The PDK used here is ASAP7 with modified .lib files: the timing, capacitance and power values were changed, while the .lef, .gds and wire RC files are unchanged. All results below are for the modified .lib, and differ from what the original PDK gives.

==> config.mk <==
export PLATFORM = asap7
export DESIGN_NAME = pll_ctrl
export DESIGN_NICKNAME = d
export VERILOG_FILES = /design/src/rtl/pll_ctrl_pkg.sv /design/src/rtl/sync_2ff.sv /design/src/rtl/pll_ctrl.sv
export SDC_FILE = /design/constraint.sdc
export NUM_CORES = 1
export LEC_CHECK = 0
export ABC_CLOCK_PERIOD_IN_PS = 860
export BUFFER_PORTS_ARGS = -buffer_cell BUFx2_ASAP7_75t_R
export CORE_ASPECT_RATIO = 1.75
export CORE_MARGIN = 1
export CORE_UTILIZATION = 29
export CORNER = TC
export CTS_CLUSTER_DIAMETER = 15
export CTS_CLUSTER_SIZE = 30
export DETAILED_ROUTE_END_ITERATION = 6
export HOLD_SLACK_MARGIN = 3.0
export PLACE_DENSITY_LB_ADDON = 0.25
export SLEW_MARGIN = 20
export SYNTH_ARGS = -nofsm -noshare
export SYNTH_HDL_FRONTEND = slang
export SYNTH_SLANG_ARGS = --single-unit
export TC_NLDM_LIB_FILES = /design/modified/asap7sc7p5t_AO_RVT_TT_nldm_211120.lib /design/modified/asap7sc7p5t_INVBUF_RVT_TT_nldm_220122.lib /design/modified/asap7sc7p5t_OA_RVT_TT_nldm_211120.lib /design/modified/asap7sc7p5t_SIMPLE_RVT_TT_nldm_211120.lib /design/modified/asap7sc7p5t_SEQ_RVT_TT_nldm_220123.lib
==> constraint.sdc <==
# times in ps, capacitances in fF
create_clock -name clk_i -period 860 [get_ports clk_i]
set_clock_uncertainty 10 [all_clocks]
set_input_delay 86 -clock clk_i [delete_from_list [all_inputs] [get_ports clk_i]]
set_output_delay 86 -clock clk_i [all_outputs]
set_load 2 [all_outputs]
==> src/rtl/pll_ctrl_pkg.sv <==
// Shared types and helpers for the PLL configuration / lock-supervision controller.
package pll_ctrl_pkg;

   typedef enum logic [1:0] {
      SETTLE    = 2'd0,
      WAIT_LOCK = 2'd1,
      LOCKED    = 2'd2,
      FAIL      = 2'd3
   } pll_ctrl_state_e;

   // Width of a down-counter that must hold values 0..max_val.
   function automatic int cnt_width(input int max_val);
      return (max_val < 1) ? 1 : $clog2(max_val + 1);
   endfunction

endpackage

==> src/rtl/sync_2ff.sv <==
// Two-flop synchronizer for bringing asynchronous levels into the clk_i domain.
module sync_2ff #(
   parameter int WIDTH = 1
) (
   input  logic             clk_i,
   input  logic             arst_ni,
   input  logic [WIDTH-1:0] d_i,
   output logic [WIDTH-1:0] q_o
);

   logic [WIDTH-1:0] meta_q, meta_d;
   logic [WIDTH-1:0] sync_q, sync_d;

   // Shift the async level through two stages.
   always_comb begin
      meta_d = d_i;
      sync_d = meta_q;
   end

   // Synchronizer flops, cleared on reset.
   always_ff @(posedge clk_i or negedge arst_ni) begin
      if (!arst_ni) begin
         meta_q <= '0;
         sync_q <= '0;
      end else begin
         meta_q <= meta_d;
         sync_q <= sync_d;
      end
   end

   assign q_o = sync_q;

endmodule

==> src/rtl/pll_ctrl.sv <==
// PLL divider configuration and lock supervision: accepts divider requests,
// waits out a settle window, watches the synchronized lock, gates the clock.
module pll_ctrl
   import pll_ctrl_pkg::*;
#(
   parameter int REF_DEV_WIDTH = 4,
   parameter int FB_DIV_WIDTH  = 8,
   parameter int RESET_REF_DIV = 1,
   parameter int RESET_FB_DIV  = 1,
   parameter int SETTLE_CYCLES = 8,
   parameter int LOCK_TIMEOUT  = 40000
) (
   input  logic                     clk_i,
   input  logic                     arst_ni,
   input  logic                     req_valid_i,
   output logic                     req_ready_o,
   input  logic [REF_DEV_WIDTH-1:0] req_ref_div_i,
   input  logic [FB_DIV_WIDTH-1:0]  req_fb_div_i,
   output logic [REF_DEV_WIDTH-1:0] ref_div_o,
   output logic [FB_DIV_WIDTH-1:0]  fb_div_o,
   input  logic                     pll_locked_i,
   output logic                     locked_o,
   output logic                     clk_en_o,
   output logic                     busy_o,
   output logic                     timeout_o,
   output logic                     lock_lost_o
);

   localparam int SW = cnt_width(SETTLE_CYCLES);
   localparam int TW = cnt_width(LOCK_TIMEOUT);
   localparam logic [SW-1:0] SETTLE_INIT = SW'(SETTLE_CYCLES);
   localparam logic [TW-1:0] TMO_INIT    = TW'(LOCK_TIMEOUT);

   pll_ctrl_state_e state_q, state_d;
   logic [SW-1:0] settle_cnt_q, settle_cnt_d;
   logic [TW-1:0] tmo_cnt_q, tmo_cnt_d;
   logic [REF_DEV_WIDTH-1:0] ref_div_q, ref_div_d;
   logic [FB_DIV_WIDTH-1:0]  fb_div_q, fb_div_d;
   logic ready_q, ready_d;
   logic locked_q, locked_d;
   logic busy_q, busy_d;
   logic timeout_q, timeout_d;
   logic lost_q, lost_d;
   logic lock_s;
   logic accept;

   sync_2ff #(.WIDTH(1)) u_lock_sync (
      .clk_i   (clk_i),
      .arst_ni (arst_ni),
      .d_i     (pll_locked_i),
      .q_o     (lock_s)
   );

   // A request transfers only while the registered ready is high.
   assign accept = req_valid_i & ready_q;

   // State register plus counters and registered outputs.
   always_ff @(posedge clk_i or negedge arst_ni) begin
      if (!arst_ni) begin
         state_q      <= SETTLE;
         settle_cnt_q <= SETTLE_INIT;
         tmo_cnt_q    <= TMO_INIT;
         ref_div_q    <= REF_DEV_WIDTH'(RESET_REF_DIV);
         fb_div_q     <= FB_DIV_WIDTH'(RESET_FB_DIV);
         ready_q      <= 1'b0;
         locked_q     <= 1'b0;
         busy_q       <= 1'b1;
         timeout_q    <= 1'b0;
         lost_q       <= 1'b0;
      end else begin
         state_q      <= state_d;
         settle_cnt_q <= settle_cnt_d;
         tmo_cnt_q    <= tmo_cnt_d;
         ref_div_q    <= ref_div_d;
         fb_div_q     <= fb_div_d;
         ready_q      <= ready_d;
         locked_q     <= locked_d;
         busy_q       <= busy_d;
         timeout_q    <= timeout_d;
         lost_q       <= lost_d;
      end
   end

   // Next state and counters; an accepted request overrides everything, and
   // a lock seen on the last timeout cycle beats the timeout.
   always_comb begin
      state_d      = state_q;
      settle_cnt_d = settle_cnt_q;
      tmo_cnt_d    = tmo_cnt_q;
      if (accept) begin
         state_d      = SETTLE;
         settle_cnt_d = SETTLE_INIT;
      end else begin
         case (state_q)
            SETTLE: begin
               if (settle_cnt_q != '0) settle_cnt_d = settle_cnt_q - SW'(1);
               if (settle_cnt_q <= SW'(1)) begin
                  state_d   = WAIT_LOCK;
                  tmo_cnt_d = TMO_INIT;
               end
            end
            WAIT_LOCK: begin
               if (lock_s) begin
                  state_d = LOCKED;
               end else begin
                  if (tmo_cnt_q != '0) tmo_cnt_d = tmo_cnt_q - TW'(1);
                  if (tmo_cnt_q <= TW'(1)) state_d = FAIL;
               end
            end
            LOCKED: begin
               if (!lock_s) begin
                  state_d   = WAIT_LOCK;
                  tmo_cnt_d = TMO_INIT;
               end
            end
            default: state_d = state_q;
         endcase
      end
   end

   // Output flop inputs decoded from the next state so outputs align with it.
   always_comb begin
      ready_d   = (state_d == LOCKED) || (state_d == FAIL);
      locked_d  = (state_d == LOCKED);
      busy_d    = (state_d == SETTLE) || (state_d == WAIT_LOCK);
      lost_d    = (state_q == LOCKED) && !lock_s && !accept;
      timeout_d = timeout_q;
      ref_div_d = ref_div_q;
      fb_div_d  = fb_div_q;
      if (accept) begin
         timeout_d = 1'b0;
         // A zero divider would stall the PLL, so clamp it to 1.
         ref_div_d = (req_ref_div_i == '0) ? REF_DEV_WIDTH'(1) : req_ref_div_i;
         fb_div_d  = (req_fb_div_i == '0) ? FB_DIV_WIDTH'(1) : req_fb_div_i;
      end else if ((state_q == WAIT_LOCK) && (state_d == FAIL)) begin
         timeout_d = 1'b1;
      end
   end

   assign req_ready_o = ready_q;
   assign ref_div_o   = ref_div_q;
   assign fb_div_o    = fb_div_q;
   assign locked_o    = locked_q;
   assign clk_en_o    = locked_q;
   assign busy_o      = busy_q;
   assign timeout_o   = timeout_q;
   assign lock_lost_o = lost_q;

endmodule
==> asap7_excerpts/config.mk <==
# Excerpt of asap7/config.mk
# A value set with ?= is a default, which the design's own settings replace.
export DONT_USE_CELLS          = *x1p*_ASAP7* *xp*_ASAP7*
export DONT_USE_CELLS          += SDF* ICG*
export MIN_ROUTING_LAYER       ?= M2
export MIN_CLK_ROUTING_LAYER   ?= M4
export MAX_ROUTING_LAYER       ?= M7
==> asap7_excerpts/tech.lef <==
# Excerpt of asap7/lef/asap7_tech_1x_201209.lef
LAYER M2
  TYPE ROUTING ;
  DIRECTION HORIZONTAL ;
  WIDTH 0.018 ;
  PITCH 0.045 0.036 ;
END M2
LAYER M3
  TYPE ROUTING ;
  DIRECTION VERTICAL ;
  PITCH 0.036 ;
  WIDTH 0.018 ;
END M3
LAYER M4
  TYPE ROUTING ;
  DIRECTION HORIZONTAL ;
  PITCH 0.048 ;
  WIDTH 0.024 ;
END M4
LAYER M5
  TYPE ROUTING ;
  DIRECTION VERTICAL ;
  PITCH 0.048 ;
  WIDTH 0.024 ;
END M5
LAYER M6
  TYPE ROUTING ;
  DIRECTION HORIZONTAL ;
  PITCH 0.064 ;
  WIDTH 0.032 ;
END M6
LAYER M7
  TYPE ROUTING ;
  DIRECTION VERTICAL ;
  PITCH 0.064 ;
  WIDTH 0.032 ;
  TYPE ROUTING ;
  DIRECTION VERTICAL ;
END M7
# Excerpt of asap7/lef/asap7sc7p5t_28_R_1x_220121a.lef
SITE asap7sc7p5t
  CLASS CORE ;
  SIZE 0.054 BY 0.270 ;
END asap7sc7p5t
==> asap7_excerpts/setRC.tcl <==
# Excerpt of asap7/setRC.tcl
# Resistance in kohm and capacitance in fF, per um of wire. Final timing uses extracted values instead.
set_layer_rc -layer M2 -resistance 4.62311E-02 -capacitance 1.84542E-01
set_layer_rc -layer M3 -resistance 3.63251E-02 -capacitance 1.53955E-01
set_layer_rc -layer M4 -resistance 2.03083E-02 -capacitance 1.89434E-01
set_layer_rc -layer M5 -resistance 1.93005E-02 -capacitance 1.71593E-01
set_layer_rc -layer M6 -resistance 1.18619E-02 -capacitance 1.76146E-01
set_layer_rc -layer M7 -resistance 1.25311E-02 -capacitance 1.47030E-01
set_wire_rc -signal -resistance 3.23151E-02 -capacitance 1.73323E-01
set_wire_rc -clock -resistance 5.13971E-02 -capacitance 1.44549E-01
==> asap7_excerpts/modified/cells.lib <==
/* Modified .lib (not the original ASAP7 values) */
/* An excerpt, not the whole library; the values are the modified ones that the flow read. Cells:
   for some kinds of gate, the type with the most total area after synthesis of the first run. It
   also covers part of the worst setup path after synthesis of the first run. Some of that path's
   arcs have their delay table, with only the index points near the path's slews and loads. The
   other tables are samples, cut to their first index points. All files have the units and
   conditions of the first. Other cells, attributes and tables are omitted. */
/* /design/modified/asap7sc7p5t_AO_RVT_TT_nldm_211120.lib (modified) */
library (asap7sc7p5t_AO_RVT_TT_nldm_211120) {
  delay_model : table_lookup;
  capacitive_load_unit (1,ff);
  leakage_power_unit : "1pW";
  time_unit : "1ps";
  voltage_unit : "1V";
  nom_voltage : 0.7;
  lu_table_template (delay_template_7x7_x1) {
    variable_1 : input_net_transition;
    variable_2 : total_output_net_capacitance;
  }
  power_lut_template (power_template_7x7_x1) {
    variable_1 : input_transition_time;
    variable_2 : total_output_net_capacitance;
  }
  cell (AO21x1_ASAP7_75t_R) {
    area : 0.08748;
    leakage_power () {
      value : 146.813;
    }
    pin (Y) {
      direction : output;
      function : "(A1 * A2) + (B)";
      timing () {
        related_pin : "A1";
        timing_sense : positive_unate;
        timing_type : combinational;
        cell_fall (delay_template_7x7_x1) {
          index_1 ("5, 10, 20, 40");
          index_2 ("0.72, 1.44");
          values ( \
            "15.9595, 18.4201", \
            "17.1465, 19.6103", \
            "19.7861, 22.2403", \
            "24.2349, 26.7727" \
          );
        }
      }
      internal_power () {
        related_pin : "B";
        when : "(!A1 * !A2)";
        rise_power (power_template_7x7_x1) {
          index_1 ("5, 10, 20");
          index_2 ("0.72, 1.44");
          values ( \
            "0.165758, 0.172407", \
            "0.158936, 0.165209", \
            "0.152251, 0.157538" \
          );
        }
      }
    }
    pin (A1) {
      direction : input;
      capacitance : 0.578266;
    }
    pin (A2) {
      direction : input;
      capacitance : 0.592821;
    }
    pin (B) {
      direction : input;
      capacitance : 0.593566;
    }
  }
  cell (AOI21x1_ASAP7_75t_R) {
    area : 0.11664;
    pin (Y) {
      direction : output;
      function : "(!A1 * !B) + (!A2 * !B)";
      timing () {
        related_pin : "A2";
        timing_sense : negative_unate;
        timing_type : combinational;
        cell_rise (delay_template_7x7_x1) {
          index_1 ("10, 20");
          index_2 ("0.36, 0.72");
          values ( \
            "8.26605, 9.41601", \
            "10.1, 11.4342" \
          );
        }
      }
    }
    pin (A1) {
      direction : input;
      capacitance : 1.15702;
    }
    pin (A2) {
      direction : input;
      capacitance : 1.00182;
    }
    pin (B) {
      direction : input;
      capacitance : 1.17974;
    }
  }
}
/* /design/modified/asap7sc7p5t_INVBUF_RVT_TT_nldm_220122.lib (modified) */
library (asap7sc7p5t_INVBUF_RVT_TT_nldm_211120) {
  lu_table_template (delay_template_7x7_x1) {
    variable_1 : input_net_transition;
    variable_2 : total_output_net_capacitance;
  }
  cell (BUFx2_ASAP7_75t_R) {
    area : 0.0729;
    leakage_power () {
      value : 190.996;
    }
    pin (Y) {
      direction : output;
      function : "A";
    }
    pin (A) {
      direction : input;
      capacitance : 0.486194;
    }
  }
  cell (BUFx6f_ASAP7_75t_R) {
    area : 0.1458;
    pin (Y) {
      direction : output;
      function : "A";
      timing () {
        related_pin : "A";
        timing_sense : positive_unate;
        timing_type : combinational;
        cell_fall (delay_template_7x7_x1) {
          index_1 ("20, 40, 80");
          index_2 ("5.76, 11.52");
          values ( \
            "22.7745, 26.4293", \
            "28.7142, 32.496", \
            "36.9699, 40.9095" \
          );
        }
      }
    }
    pin (A) {
      direction : input;
      capacitance : 1.09461;
    }
  }
  cell (INVx1_ASAP7_75t_R) {
    area : 0.04374;
    leakage_power () {
      value : 45.5313;
    }
    pin (Y) {
      direction : output;
      function : "!A";
      timing () {
        related_pin : "A";
        timing_sense : negative_unate;
        timing_type : combinational;
        cell_rise (delay_template_7x7_x1) {
          index_1 ("5, 10");
          index_2 ("0.72, 1.44, 2.88");
          values ( \
            "9.60094, 13.6793, 21.6499", \
            "12.0921, 16.1461, 24.0649" \
          );
        }
      }
    }
    pin (A) {
      direction : input;
      capacitance : 0.669522;
    }
  }
}
/* /design/modified/asap7sc7p5t_OA_RVT_TT_nldm_211120.lib (modified) */
library (asap7sc7p5t_OA_RVT_TT_nldm_211120) {
  lu_table_template (delay_template_7x7_x1) {
    variable_1 : input_net_transition;
    variable_2 : total_output_net_capacitance;
  }
  cell (OAI21x1_ASAP7_75t_R) {
    area : 0.11664;
    leakage_power () {
      value : 124.676;
    }
    pin (Y) {
      direction : output;
      function : "(!A1 * !A2) + (!B)";
      timing () {
        related_pin : "A1";
        timing_sense : negative_unate;
        timing_type : combinational;
        cell_rise (delay_template_7x7_x1) {
          index_1 ("5, 10, 20");
          index_2 ("0.72, 1.44");
          values ( \
            "9.91834, 12.6541", \
            "11.3747, 14.1379", \
            "14.3954, 17.3021" \
          );
        }
      }
    }
    pin (A1) {
      direction : input;
      capacitance : 1.29038;
    }
    pin (A2) {
      direction : input;
      capacitance : 1.1049;
    }
    pin (B) {
      direction : input;
      capacitance : 1.4508;
    }
  }
}
/* /design/modified/asap7sc7p5t_SIMPLE_RVT_TT_nldm_211120.lib (modified) */
library (asap7sc7p5t_SIMPLE_RVT_TT_nldm_211120) {
  lu_table_template (delay_template_7x7_x1) {
    variable_1 : input_net_transition;
    variable_2 : total_output_net_capacitance;
  }
  power_lut_template (power_template_7x7_x1) {
    variable_1 : input_transition_time;
    variable_2 : total_output_net_capacitance;
  }
  cell (AND3x1_ASAP7_75t_R) {
    area : 0.08748;
    leakage_power () {
      value : 131.996;
    }
    pin (Y) {
      direction : output;
      function : "(A * B * C)";
      internal_power () {
        related_pin : "C";
        rise_power (power_template_7x7_x1) {
          index_1 ("5, 10");
          index_2 ("0.72, 1.44");
          values ( \
            "0.114418, 0.119409", \
            "0.110656, 0.115418" \
          );
        }
      }
    }
    pin (A) {
      direction : input;
      capacitance : 0.678218;
    }
    pin (B) {
      direction : input;
      capacitance : 0.635967;
    }
    pin (C) {
      direction : input;
      capacitance : 0.635133;
    }
  }
  cell (AND5x1_ASAP7_75t_R) {
    area : 0.11664;
    pin (Y) {
      direction : output;
      function : "(A * B * C * D * E)";
      timing () {
        related_pin : "A";
        timing_sense : positive_unate;
        timing_type : combinational;
        cell_rise (delay_template_7x7_x1) {
          index_1 ("20, 40, 80");
          index_2 ("5.76, 11.52");
          values ( \
            "67.2538, 94.3381", \
            "73.3936, 100.496", \
            "82.7885, 110.032" \
          );
        }
      }
    }
    pin (A) {
      direction : input;
      capacitance : 0.592772;
    }
    pin (B) {
      direction : input;
      capacitance : 0.537811;
    }
    pin (C) {
      direction : input;
      capacitance : 0.536744;
    }
    pin (D) {
      direction : input;
      capacitance : 0.538399;
    }
    pin (E) {
      direction : input;
      capacitance : 0.580778;
    }
  }
  cell (AND5x2_ASAP7_75t_R) {
    area : 0.2916;
    pin (Y) {
      direction : output;
      function : "(A * B * C * D * E)";
      timing () {
        related_pin : "B";
        timing_sense : positive_unate;
        timing_type : combinational;
        cell_rise (delay_template_7x7_x1) {
          index_1 ("40, 80, 160");
          index_2 ("5.76, 11.52, 23.04");
          values ( \
            "61.0205, 76.1785, 103.518", \
            "69.2922, 84.6555, 112.231", \
            "80.2099, 95.6938, 123.555" \
          );
        }
      }
    }
    pin (A) {
      direction : input;
      capacitance : 1.14703;
    }
    pin (B) {
      direction : input;
      capacitance : 1.09132;
    }
    pin (C) {
      direction : input;
      capacitance : 1.12449;
    }
    pin (D) {
      direction : input;
      capacitance : 1.08976;
    }
    pin (E) {
      direction : input;
      capacitance : 1.07517;
    }
  }
  cell (NAND3x1_ASAP7_75t_R) {
    area : 0.16038;
    leakage_power () {
      value : 132.194;
    }
    pin (Y) {
      direction : output;
      function : "(!A) + (!B) + (!C)";
      timing () {
        related_pin : "A";
        timing_sense : negative_unate;
        timing_type : combinational;
        cell_rise (delay_template_7x7_x1) {
          index_1 ("5, 10, 20");
          index_2 ("0.72, 1.44, 2.88");
          values ( \
            "8.06732, 10.717, 15.6581", \
            "9.42739, 12.0922, 17.0468", \
            "12.212, 14.9746, 19.8567" \
          );
        }
      }
    }
    pin (A) {
      direction : input;
      capacitance : 1.16422;
    }
    pin (B) {
      direction : input;
      capacitance : 1.1343;
    }
    pin (C) {
      direction : input;
      capacitance : 1.0872;
    }
  }
  cell (NOR3x2_ASAP7_75t_R) {
    area : 0.2916;
    leakage_power () {
      value : 249.205;
    }
    pin (Y) {
      direction : output;
      function : "(!A * !B * !C)";
      timing () {
        related_pin : "C";
        timing_sense : negative_unate;
        timing_type : combinational;
        cell_fall (delay_template_7x7_x1) {
          index_1 ("20, 40, 80");
          index_2 ("5.76, 11.52");
          values ( \
            "30.9963, 43.3362", \
            "40.111, 52.5541", \
            "54.1556, 69.4635" \
          );
        }
      }
    }
    pin (A) {
      direction : input;
      capacitance : 2.66285;
    }
    pin (B) {
      direction : input;
      capacitance : 2.60414;
    }
    pin (C) {
      direction : input;
      capacitance : 2.40228;
    }
  }
  cell (OR3x1_ASAP7_75t_R) {
    area : 0.08748;
    leakage_power () {
      value : 152.131;
    }
    pin (Y) {
      direction : output;
      function : "(A) + (B) + (C)";
      timing () {
        related_pin : "A";
        timing_sense : positive_unate;
        timing_type : combinational;
        cell_rise (delay_template_7x7_x1) {
          index_1 ("5, 10, 20");
          index_2 ("0.72, 1.44");
          values ( \
            "15.3004, 18.8197", \
            "17.2275, 20.7401", \
            "20.5337, 24.0549" \
          );
        }
      }
    }
    pin (A) {
      direction : input;
      capacitance : 0.514613;
    }
    pin (B) {
      direction : input;
      capacitance : 0.481164;
    }
    pin (C) {
      direction : input;
      capacitance : 0.481413;
    }
  }
  cell (TIEHIx1_ASAP7_75t_R) {
    area : 0.04374;
    leakage_power () {
      value : 1.36786;
    }
    pin (H) {
      direction : output;
      function : "1";
    }
  }
  cell (XNOR2x2_ASAP7_75t_R) {
    area : 0.16038;
    leakage_power () {
      value : 324.056;
    }
    pin (Y) {
      direction : output;
      function : "(A * B) + (!A * !B)";
      timing () {
        related_pin : "A";
        timing_sense : positive_unate;
        timing_type : combinational;
        when : "B";
        cell_rise (delay_template_7x7_x1) {
          index_1 ("5, 10, 20");
          index_2 ("1.44, 2.88");
          values ( \
            "25.6957, 30.0322", \
            "27.0505, 31.3865", \
            "29.6885, 34.0101" \
          );
        }
      }
    }
    pin (A) {
      direction : input;
      capacitance : 0.807304;
    }
    pin (B) {
      direction : input;
      capacitance : 0.780489;
    }
  }
}
/* /design/modified/asap7sc7p5t_SEQ_RVT_TT_nldm_220123.lib (modified) */
library (asap7sc7p5t_SEQ_RVT_TT_nldm_220123) {
  lu_table_template (delay_template_7x7) {
    variable_1 : input_net_transition;
    variable_2 : total_output_net_capacitance;
  }
  power_lut_template (passive_power_template_7x1) {
    variable_1 : input_transition_time;
  }
  cell (DFFASRHQNx1_ASAP7_75t_R) {
    area : 0.37908;
    leakage_power () {
      value : 328.953;
    }
    pin (QN) {
      direction : output;
      function : "IQN";
      timing () {
        related_pin : "CLK";
        timing_sense : non_unate;
        timing_type : rising_edge;
        cell_rise (delay_template_7x7) {
          index_1 ("5, 10");
          index_2 ("2.88, 5.76");
          values ( \
            "79.302, 96.5126", \
            "81.4111, 98.6228" \
          );
        }
      }
    }
    pin (CLK) {
      direction : input;
      capacitance : 0.499931;
      internal_power () {
        when : "(!D * !RESETN * !SETN * !QN)";
        rise_power (passive_power_template_7x1) {
          index_1 ("5, 10, 20");
          values ( \
            "0.437903, 0.433137, 0.425134" \
          );
        }
      }
    }
    pin (D) {
      direction : input;
      capacitance : 0.606613;
    }
    pin (RESETN) {
      direction : input;
      capacitance : 0.798973;
    }
    pin (SETN) {
      direction : input;
      capacitance : 1.16581;
    }
    ff (IQN,IQNN) {
      clear : "!SETN";
      clocked_on : "CLK";
      next_state : "!D";
      preset : "!RESETN";
    }
  }
}
(results with the modified .lib)
Cells and area after synthesis of the first run, for the excerpt's cell types --
Cells by type:
- DFFASRHQNx1 | number 40, area of all instances 15.163 sq um
- AO21x1 | number 24, area of all instances 2.100 sq um
- AND3x1 | number 23, area of all instances 2.012 sq um
- INVx1 | number 31, area of all instances 1.356 sq um
- AOI21x1 | number 10, area of all instances 1.166 sq um
- OAI21x1 | number 6, area of all instances 0.700 sq um
- NAND3x1 | number 4, area of all instances 0.642 sq um
- OR3x1 | number 5, area of all instances 0.437 sq um
- BUFx2 | number 5, area of all instances 0.364 sq um
- AND5x1 | number 3, area of all instances 0.350 sq um
- XNOR2x2 | number 2, area of all instances 0.321 sq um
- AND5x2 | number 1, area of all instances 0.292 sq um
- NOR3x2 | number 1, area of all instances 0.292 sq um
- BUFx6f | number 1, area of all instances 0.146 sq um
- TIEHIx1 | number 1, area of all instances 0.044 sq um
- types not in the excerpt (15) | number 44, area of all instances 4.505 sq um
- total | number 201, area of all instances 29.889 sq um

Worst setup path after synthesis of the first run, arc by arc --
Ideal clock, no wire load.
Start of the path: path kind reg-to-reg, clock arrival at the launching flip-flop 0.0 ps
Arcs:
- DFFASRHQNx1 | timing arc CLK->QN, edges rise->rise, input transition 0.0 ps, fanout 6, load capacitance 3.81 fF, cell delay 82.7 ps, arrival at the output 82.7 ps
- AND5x1 | timing arc A->Y, edges rise->rise, input transition 57.4 ps, fanout 5, load capacitance 4.12 fF, cell delay 69.8 ps, arrival at the output 152.5 ps
- AND5x2 | timing arc B->Y, edges rise->rise, input transition 52.8 ps, fanout 3, load capacitance 3.24 fF, cell delay 57.0 ps, arrival at the output 209.5 ps
- NOR3x2 | timing arc C->Y, edges rise->fall, input transition 28.8 ps, fanout 10, load capacitance 8.17 fF, cell delay 40.2 ps, arrival at the output 249.7 ps
- BUFx6f | timing arc A->Y, edges fall->fall, input transition 51.3 ps, fanout 10, load capacitance 7.41 fF, cell delay 32.1 ps, arrival at the output 281.8 ps
- AO21x1 | timing arc A1->Y, edges fall->fall, input transition 14.1 ps, fanout 1, load capacitance 1.00 fF, cell delay 19.2 ps, arrival at the output 301.0 ps
- AOI21x1 | timing arc A2->Y, edges fall->rise, input transition 10.1 ps, fanout 1, load capacitance 0.61 fF, cell delay 9.1 ps, arrival at the output 310.1 ps
End of the path: data arrival time 310.1 ps, required time 821.7 ps, path slack 511.6 ps

(results with the modified .lib)
==> out/metrics.yaml, run 1 <==
setup_path:
  crit_fanout: 19
  crit_required_ps: 883
  cp_cell_sequence: "INVx1 -> OA21x2 -> NOR3x2 -> AND4x2 -> OAI21x1"
  end_kind: "flip-flop"
  max_stage_delay_ps: 105
  cp_slowest_cell: "INVx1"
  cp-start-kind: "flip-flop"
  setup.worst_path.class: "flip-flop to flip-flop"
  critPathArrivalTime_ps: 431
  r2r_slack_ps: 453
synth:
  avgSynthCellArea_sq_um: 0.149
  netlist_instances: 201
  synth_area_sq_um: 29.9
  synthTopCellsByArea: "DFFASRHQNx1, AO21x1, AND3x1"
  ys_types: 30
  yosys.area.top_type: "DFFASRHQNx1"
  synth_top_area_share_pct: 50.7
  synth-seq-area-share_pct: 50.7
  yosysWarningCount: 1
  ys_seq_elements: 40
grt:
  grt_max_degree: 41
  grt_pass1_wl_microns: 954
  overflow: 0
  grtUsageTotal_pct: 5.12
  grt_pass1_vias: 2015
timing:
  setup_viol: 0
  final_max_slew_viol_count: 0
  setup_tns_ps: 0
  rsz0062_at_grt: "no"
  fmax_mhz: 2450
  slew_headroom_pct: 34.0
  final_hold_viol_count: 0
  worstMarginPinSlew_ps: 211
  min_period_over_period_pct: 47.4
  period_needed_ps: 407
cts:
  clock_latency_ps: 55
  clock-sinks: 40
  numCtsBuffers: 5
  cts_max_level: 2
  cts_hold_buf: 0
  clkTransAtPathRegs_ps: 24
  cts_buffer_depth: 2
  cts_root_buf: "BUFx4"
  cts_tree: "built"
  cts_setup_buffers: 0
  cts-resized-gates: 0
floorplanning:
  die_height_microns: 15.4
  start_util_pct: 29.7
  io_pins: 34
  placementRows: 49
  core-area_sq_um: 101
  dieWidth_microns: 9.67
  die_area_sq_um: 149
job:
  drv_cap: 0
power:
  intPower_w: 0.000222
  peakVddDrop_uv: 1620
  pwr-share-clk_pct: 11.5
  power.switching_w: 0.000111
  p_leak_nw: 27.1
  combinationalPowerShare_pct: 46.4
  power.density_nw_per_um2: 9000
  power.share.switching_pct: 33.4
  power_frac_seq_pct: 42.1
detailed_routing:
  vias_per_cell: 5.52
  finalWirelength_microns: 596
  drt_iter0_drc: 62
  vias: 2054
  drt-wirelength-per-cell_microns: 1.60
  route.detailed.drc: 0
  ant_nets: 0
  first_pass_iters: 2
final_layout:
  syn_to_final_growth_pct: 24.0
  most-common-layout-cells: "DFFASRHQNx1, TIEHIx1, BUFx2"
  drive_gt1_share_pct: 24.1
  fin_area_sq_um: 37.1
  nets: 289
  layout.area.seq_sq_um: 15.2
  final_cells: 372
  diodes: 0
  multiInputGateArea_sq_um: 12.7
  fillers: 529
placed_design:
  io_buffers: 33
  placed_cells: 364
  place_area_sq_um: 36.3
  hpwl_microns: 451
  gp_congestion: 0.519
hold_path:
  min_path_type: "input pin to flip-flop"
run_status:
  status: "finished clean"
layer usage:
| metal | share of wire, % | wire length [microns] | global-route usage [%] | up-vias |
|---|---|---|---|---|
| M7 | 0 | 0 | 0 | - |
| M6 | 0 | 0 | 0 | 0 |
| M5 | 2.9 | 17 | 1.98 | 0 |
| M4 | 8.2 | 49 | 1.65 | 17 |
| M3 | 57 | 339 | 11.8 | 92 |
| M2 | 32 | 190 | 9.05 | 1157 |
| M1 | - | - | - | 788 |
power by group through the flow:
stage	registers (W)	logic, W	clock network, W
floorplan	0.000140	0.000137	0
global placement	0.000143	0.000154	0
detailed placement	0.000143	0.000155	0
CTS	0.000141	0.000156	0.0000395
global route	0.000142	0.000162	0.0000407
finish	0.000141	0.000155	0.0000385
metrics by stage:
step	setup slack, ps	hold WS [ps]	util, %	power (W)
after CTS	452	13.8	36.8	0.000336
after floorplan	512	43.5	-	0.000277
after global routing	438	12.0	36.8	0.000345
final	453	16.1	36.8	0.000334
after global placement	455	51.2	36.0	0.000298
after detailed placement	452	51.2	36.0	0.000299
final cells by class:
class                   count  share of cell area [%]
well taps                  98                    7.71
tie cells                  40                    4.72
clock inverters             1                   0.197
clock buffers               7                    2.01
multi-input cells         121                    34.2
inverters                  32                    3.81
flip-flops and latches     40                    40.9
repair buffers             33                    6.49
synth_stat cells:
master / n
OR4x1: 3
AO21x1: 24
TIEHIx1: 1
AOI22x1: 1
DFFASRHQNx1: 40
NOR2x1: 3
INVx1: 31
NOR3x2: 1
XNOR2x2: 2
AO221x2: 1
INVx2: 1
AND5x1: 3
OR3x1: 5
OR4x2: 1
OA21x2: 5
BUFx3: 1
AND5x2: 1
OAI21x1: 6
NAND3x1: 4
AND3x1: 23
AND4x2: 4
AOI21x1: 10
XNOR2x1: 1
BUFx2: 5
AND2x2: 8
AND4x1: 6
XOR2x2: 1
BUFx6f: 1
NAND2x1: 7
AO22x1: 1
final timing paths:
check / start / end / cells after the start
min in group asynchronous: arst_ni / u_lock_sync.meta_q / 1
worst min-delay path: pll_locked_i / u_lock_sync.meta_q / 1
worst min register to register: u_lock_sync.meta_q / u_lock_sync.q_o / 1
worst max register to register: req_ready_o / tmo_cnt_q[15] / 5
max in group asynchronous: arst_ni / ref_div_o[0] / 1
worst max-delay path: req_ready_o / tmo_cnt_q[15] / 5
sequential cells by signal, indices dropped and copies added, names as in the netlist:
name / flops
ref_div_o: 4
settle_cnt_q: 4
u_lock_sync.meta_q: 1
u_lock_sync.q_o: 1
fb_div_o: 8
lock_lost_o: 1
req_ready_o: 1
tmo_cnt_q: 16
clk_en_o: 1
busy_o: 1
timeout_o: 1
state_q: 1
kinds of logic (layout without fill, tap and decap cells):
| logic type | after synthesis | count (layout) | share of synthesized area, % |
|---|---|---|---|
| simple gates | 69 | 69 | 23.8 |
| compound gates | 48 | 48 | 16.4 |
| flops | 40 | 40 | 50.7 |
| buf+inv | 39 | 73 | 6.73 |
| xor+xnor | 4 | 4 | 2.20 |
| other cells | 1 | 40 | 0.146 |
critical path, delay by kind of cell, from the launching register on:
kind,cells,cell delay (ps)
buffers and inverters,1,105
flip-flops,1,104
AND/OR/NAND/NOR,2,101
AO/OA/AOI/OAI,2,61
No activity file was read; power rests on OpenSTA's default activity.
==> inputs of run 2 (changes only) <==
ABC_CLOCK_PERIOD_IN_PS = 380   (was 860)
clock period = 380 ps   (was 860 ps; I/O delays follow)
(results with the modified .lib)
==> run 2 against run 1 <==
Effect of this change:
- sequential power up 120%
- sequential cell count unchanged
- via count up 3.9%
- sequential share of layout area down 2.5 points
- clock-buffer cell count unchanged
- largest power group unchanged
- maximum frequency up 15%
- utilization up 2.4 points
- hold slack worse by 4.2 ps
- register-to-register slack worse by 430 ps
- critical path type unchanged
==> out/metrics.yaml, run 2 (synthesis results as in run 1) <==
run_status:
  status: "finished clean"  # unchanged
setup_path:
  setup.worst_path.class: "flip-flop to flip-flop"  # unchanged
  path_common_cell: "AND2x2"
  end_kind: "flip-flop"  # unchanged
  crit_fanout: 7  # was 19
  critPathArrivalTime_ps: 378  # was 431 ps
  cp_slowest_cell: "DFFASRHQNx1"  # was INVx1
  crit_required_ps: 405  # was 883 ps
  max_stage_delay_ps: 106  # was 105 ps
  cp_cell_sequence: "AND2x2 -> AO22x1 -> OR4x2 -> XNOR2x2 -> AND2x2"  # was INVx1 -> OA21x2 -> NOR3x2 -> AND4x2 -> OAI21x1
  cp-start-kind: "flip-flop"  # unchanged
floorplanning:
  io_pins: 34  # unchanged
  die_height_microns: 15.4  # unchanged
  dieWidth_microns: 9.67  # unchanged
  core-area_sq_um: 101  # unchanged
  die_area_sq_um: 149  # unchanged
  placementRows: 49  # unchanged
  start_util_pct: 29.7  # unchanged
cts:
  cts-resized-gates: 0  # unchanged
  cts_root_buf: "BUFx4"  # unchanged
  cts_buffer_depth: 2  # unchanged
  clkTransAtPathRegs_ps: 24  # about the same
  cts_hold_buf: 15  # was 0
  numCtsBuffers: 5  # unchanged
  cts_tree: "built"  # unchanged
  clock_latency_ps: 55  # about the same
  clock-sinks: 40  # unchanged
  cts_setup_buffers: 0  # unchanged
  cts_max_level: 2  # unchanged
timing:
  fmax_mhz: 2830  # was 2450 MHz
  worstMarginPinSlew_ps: 156  # was 211 ps
  period_needed_ps: 354  # was 407 ps
  setup_tns_ps: 0  # unchanged
  final_hold_viol_count: 0  # unchanged
  rsz0062_at_grt: "no"  # unchanged
  slew_headroom_pct: 51.1  # was 34.0%
  final_max_slew_viol_count: 0  # unchanged
  worst_hold_slack_ps: 11.9  # was 16.1 ps
  setup_viol: 0  # unchanged
  min_period_over_period_pct: 93.0  # was 47.4%
final_layout:
  syn_to_final_growth_pct: 32.1  # was 24.0%
  top_register: "tmo_cnt_q"  # unchanged
  largest_reg_flops: 16  # unchanged
  diodes: 0  # unchanged
  nets: 319  # was 289
  final_common_cell: "BUFx2"
  most-common-layout-cells: "BUFx2, DFFASRHQNx1, TIEHIx1"  # was DFFASRHQNx1, TIEHIx1, BUFx2
  drive_gt1_share_pct: 31.6  # was 24.1%
placed_design:
  gp_congestion: 0.517  # was 0.519
  hpwl_microns: 453  # was 451 microns
  io_buffers: 33  # unchanged
power:
  power.total_w: 0.000786  # was 0.000334 W
  power.switching_w: 0.000257  # was 0.000111 W
  power.density_nw_per_um2: 19900  # was 9000 nW/um^2
  intPower_w: 0.000529  # was 0.000222 W
  peakVddDrop_uv: 3340  # was 1620 uV
  power_frac_seq_pct: 39.5  # was 42.1%
  pwr-share-clk_pct: 11.0  # was 11.5%
  p_leak_nw: 31.6  # was 27.1 nW
  power.share.switching_pct: 32.7  # was 33.4%
  combinationalPowerShare_pct: 49.5  # was 46.4%
grt:
  overflow: 0  # unchanged
  grtUsageTotal_pct: 5.28  # was 5.12%
  grt_pass1_wl_microns: 994  # was 954 microns
  grt_pass1_vias: 2145  # was 2015
  grt_max_degree: 30  # was 41
detailed_routing:
  vias_per_cell: 5.31  # was 5.52
  vias: 2134  # was 2054
  first_pass_iters: 3  # was 2
  ant_nets: 0  # unchanged
  route.detailed.drc: 0  # unchanged
  drt-wirelength-per-cell_microns: 1.52  # was 1.60 microns
  finalWirelength_microns: 610  # was 596 microns
  drt_iter0_drc: 65  # was 62
hold_path:
  min_path_type: "input pin to flip-flop"  # unchanged
job:
  drv_cap: 0  # unchanged
==> run 2: stage by stage <==
stage / instances / utilization [%] / area (sq um) / setup WS (ps)
after floorplan: 240 / - / 31.6 / 31.6
after global placement: 379 / 37.3 / 37.6 / 28.6
after detailed placement: 379 / 37.3 / 37.6 / 31.8
after CTS: 402 / 39.2 / 39.5 / 27.3
after global routing: 402 / 39.2 / 39.5 / 18.2
final: 402 / 39.2 / 39.5 / 26.5
==> run 2: worst paths after layout <==
| path | slack, ps | startpoint | to | cells past startpoint |
|---|---|---|---|---|
| max | 26 | state_q[0] | tmo_cnt_q[1] | 5 |
| min reg2reg | 49 | u_lock_sync.meta_q | u_lock_sync.q_o | 1 |
| max in group asynchronous | 255 | arst_ni | settle_cnt_q[3] | 3 |
| max reg2reg | 26 | state_q[0] | tmo_cnt_q[1] | 5 |
| min | 12 | req_fb_div_i[0] | fb_div_o[0] | 4 |
| min in group asynchronous | 15 | arst_ni | ref_div_o[2] | 3 |
==> run 2: power by group through the flow <==
stage | Clock (W) | Combinational (W) | Sequential [W]
after global routing | 0.0000917 | 0.000407 | 0.000313
after global placement | 0 | 0.000387 | 0.000317
final | 0.0000867 | 0.000389 | 0.000311
after floorplan | 0 | 0.000309 | 0.000317
after CTS | 0.0000885 | 0.000392 | 0.000311
after detailed placement | 0 | 0.000388 | 0.000317
==> run 2: worst max-delay path, delay by kind of cell (launching register included) <==
family,cells,cell delay (ps)
compound gates,1,37
xor+xnor,1,38
flops,1,106
simple gates,3,141
==> run 2: metal layers <==
| metal | wire (microns) | part of all wire, % | track usage, % |
|---|---|---|---|
| M7 | 0 | 0 | 0 |
| M3 | 342 | 56 | 12.0 |
| M4 | 40 | 6.6 | 1.70 |
| M5 | 15 | 2.5 | 1.71 |
| M6 | 0 | 0 | 0 |
| M2 | 212 | 35 | 9.90 |
==> run 2: final cells by class <==
| class | count | area (sq um) |
|---|---|---|
| clock buffer | 7 | 0.744 |
| fill | 533 | 61.3 |
| inverter | 32 | 1.41 |
| tie | 40 | 1.75 |
| clock inverter | 1 | 0.0729 |
| tap | 98 | 2.86 |
| sequential | 40 | 15.2 |
| multi-input combinational | 121 | 12.7 |
| timing repair buffer | 63 | 4.81 |
==> inputs of run 3 (changes only) <==
BUFFER_PORTS_ARGS = not set   (was -buffer_cell BUFx2_ASAP7_75t_R)
DONT_BUFFER_PORTS = 1   (was not set)
(results with the modified .lib)
==> run 3 against run 2 <==
Effect of this change:
- largest cell class unchanged
- hold slack worse by 5.2 ps
- sequential cell count did not move
- sequential share of layout area increased by 1.5 points
- register-to-register slack got worse by 5 ps
- final cell count fell by 5.0%
- largest power group unchanged
- design area shrank 3.8%
- via count is 2.5% lower
- critical endpoint unchanged
- clock power down 6.7%
==> out/metrics.yaml, run 3 (synthesis results as in run 1) <==
run_status:
  status: "finished clean"  # unchanged
setup_path:
  crit_fanout: 7  # unchanged
  setup.worst_path.class: "flip-flop to flip-flop"  # unchanged
  critPathArrivalTime_ps: 384  # was 378 ps
  cp-start-kind: "flip-flop"  # unchanged
  end_kind: "flip-flop"  # unchanged
  crit_required_ps: 406  # was 405 ps
timing:
  final_hold_viol_count: 0  # unchanged
  setup_tns_ps: 0  # unchanged
  setup_viol: 0  # unchanged
  final_max_slew_viol_count: 0  # unchanged
  period_needed_ps: 359  # was 354 ps
  worst_hold_slack_ps: 6.69  # was 11.9 ps
  min_period_over_period_pct: 94.5  # was 93.0%
  rsz0062_at_grt: "no"  # unchanged
  fmax_mhz: 2790  # was 2830 MHz
  fin_ws_ps: 21.1  # was 26.5 ps
  worstMarginPinSlew_ps: 197  # was 156 ps
  slew_headroom_pct: 38.4  # was 51.1%
floorplanning:
  core-area_sq_um: 101  # unchanged
  dieWidth_microns: 9.67  # unchanged
  placementRows: 49  # unchanged
  io_pins: 34  # unchanged
  die_area_sq_um: 149  # unchanged
  die_height_microns: 15.4  # unchanged
  start_util_pct: 29.7  # unchanged
grt:
  grtUsageTotal_pct: 5.17  # was 5.28%
  grt_max_degree: 41  # was 30
  overflow: 0  # unchanged
  grt_pass1_wl_microns: 972  # was 994 microns
  grt_pass1_vias: 1997  # was 2145
power:
  peakVddDrop_uv: 3410  # was 3340 uV
  power.density_nw_per_um2: 20000  # was 19900 nW/um^2
  p_leak_nw: 29.8  # was 31.6 nW
placed_design:
  hpwl_microns: 428  # was 453 microns
  io_buffers: 0  # was 33
  gp_congestion: 0.515  # was 0.517
  pre_cts_slack_ps: 26.8  # was 31.8 ps
detailed_routing:
  ant_nets: 0  # unchanged
  drt-wirelength-per-cell_microns: 1.58  # was 1.52 microns
  top_layer: "M5"  # unchanged
  m4_length_microns: 53  # was 40 microns
  wl_m3_microns: 331  # was 342 microns
  finalWirelength_microns: 603  # was 610 microns
  drt_iter0_drc: 38  # was 65
  vias_per_cell: 5.45  # was 5.31
  first_pass_iters: 2  # was 3
  vias: 2080  # was 2134
  wl_m2_microns: 203  # was 212 microns
  route.detailed.drc: 0  # unchanged
cts:
  numCtsBuffers: 5  # unchanged
  cts_root_buf: "BUFx4"  # unchanged
  cts_buffer_depth: 2  # unchanged
  clock-sinks: 40  # unchanged
  clkTransAtPathRegs_ps: 26  # was 24 ps
  cts_setup_buffers: 0  # unchanged
  cts_tree: "built"  # unchanged
  clock_latency_ps: 56  # was 55 ps
  cts_max_level: 2  # unchanged
  cts-resized-gates: 0  # unchanged
final_layout:
  most-common-layout-cells: "DFFASRHQNx1, TIEHIx1, INVx1"  # was BUFx2, DFFASRHQNx1, TIEHIx1
  syn_to_final_growth_pct: 27.1  # was 32.1%
  top_register: "tmo_cnt_q"  # unchanged
  largest_reg_flops: 16  # unchanged
  drive_gt1_share_pct: 26.8  # was 31.6%
  nets: 299  # was 319
  diodes: 0  # unchanged
job:
  drv_cap: 0  # unchanged
hold_path:
  min_path_type: "input pin to flip-flop"  # unchanged
-- run 3: changes by cell type in the layout (fill, tap and decap cells not counted), sizes merged --
cell and change:
INV +2, BUF -22
-- run 3: worst paths after layout --
check | from | to | slack, ps | cells past startpoint
max | state_q[0] | tmo_cnt_q[1] | 21 | 5
min | req_valid_i | ref_div_o[0] | 7 | 2
max reg2reg | state_q[0] | tmo_cnt_q[1] | 21 | 5
min reg2reg | u_lock_sync.meta_q | u_lock_sync.q_o | 50 | 1
max in group asynchronous | arst_ni | fb_div_o[0] | 247 | 2
min in group asynchronous | arst_ni | u_lock_sync.meta_q | 10 | 2
-- run 3: per-stage QoR --
stage | area [sq um] | total power [W] | std cells | utilization (%)
finish | 38.0 | 0.000760 | 382 | 37.7
global route | 38.0 | 0.000787 | 382 | 37.7
CTS | 37.9 | 0.000765 | 381 | 37.6
global placement | 35.1 | 0.000671 | 345 | 34.9
floorplan | 31.6 | 0.000626 | 240 | -
detailed placement | 35.1 | 0.000673 | 345 | 34.9
-- run 3: layer usage --
metal / vias up / GRT usage (%)
M2: 1181 / 10.2
M3: 75 / 11.2
M5: 0 / 1.55
M6: 0 / 0
M4: 15 / 1.96
M1: 809 / -
M7: - / 0
-- run 3: power breakdown --
group	internal, W	switching (W)	total [W]
combinational	0.000189	0.000180	0.000370
clock	0.0000348	0.0000461	0.0000809
sequential	0.000281	0.0000289	0.000310
-- run 3: worst max-delay path: stages, from the launching register on --
cell	delay [ps]
DFFASRHQNx1	108
AND2x2	57
AO22x1	38
OR4x2	63
XNOR2x2	38
AND2x2	23
-- run 3: final cells by class --
class / count / area, sq um
clock buffers: 5 / 0.510
clock inverters: 3 / 0.219
fillers: 532 / 62.8
inverters: 32 / 1.41
multi-input cells: 121 / 12.7
flip-flops and latches: 40 / 15.2
well taps: 98 / 2.86
tie cells: 40 / 1.75
repair buffers: 43 / 3.40
-- run 3: timing repair --
action	CTS	global route
setup endpoints to repair	0	0
hold buffers	28	1
endpoints found under the hold margin	56	1
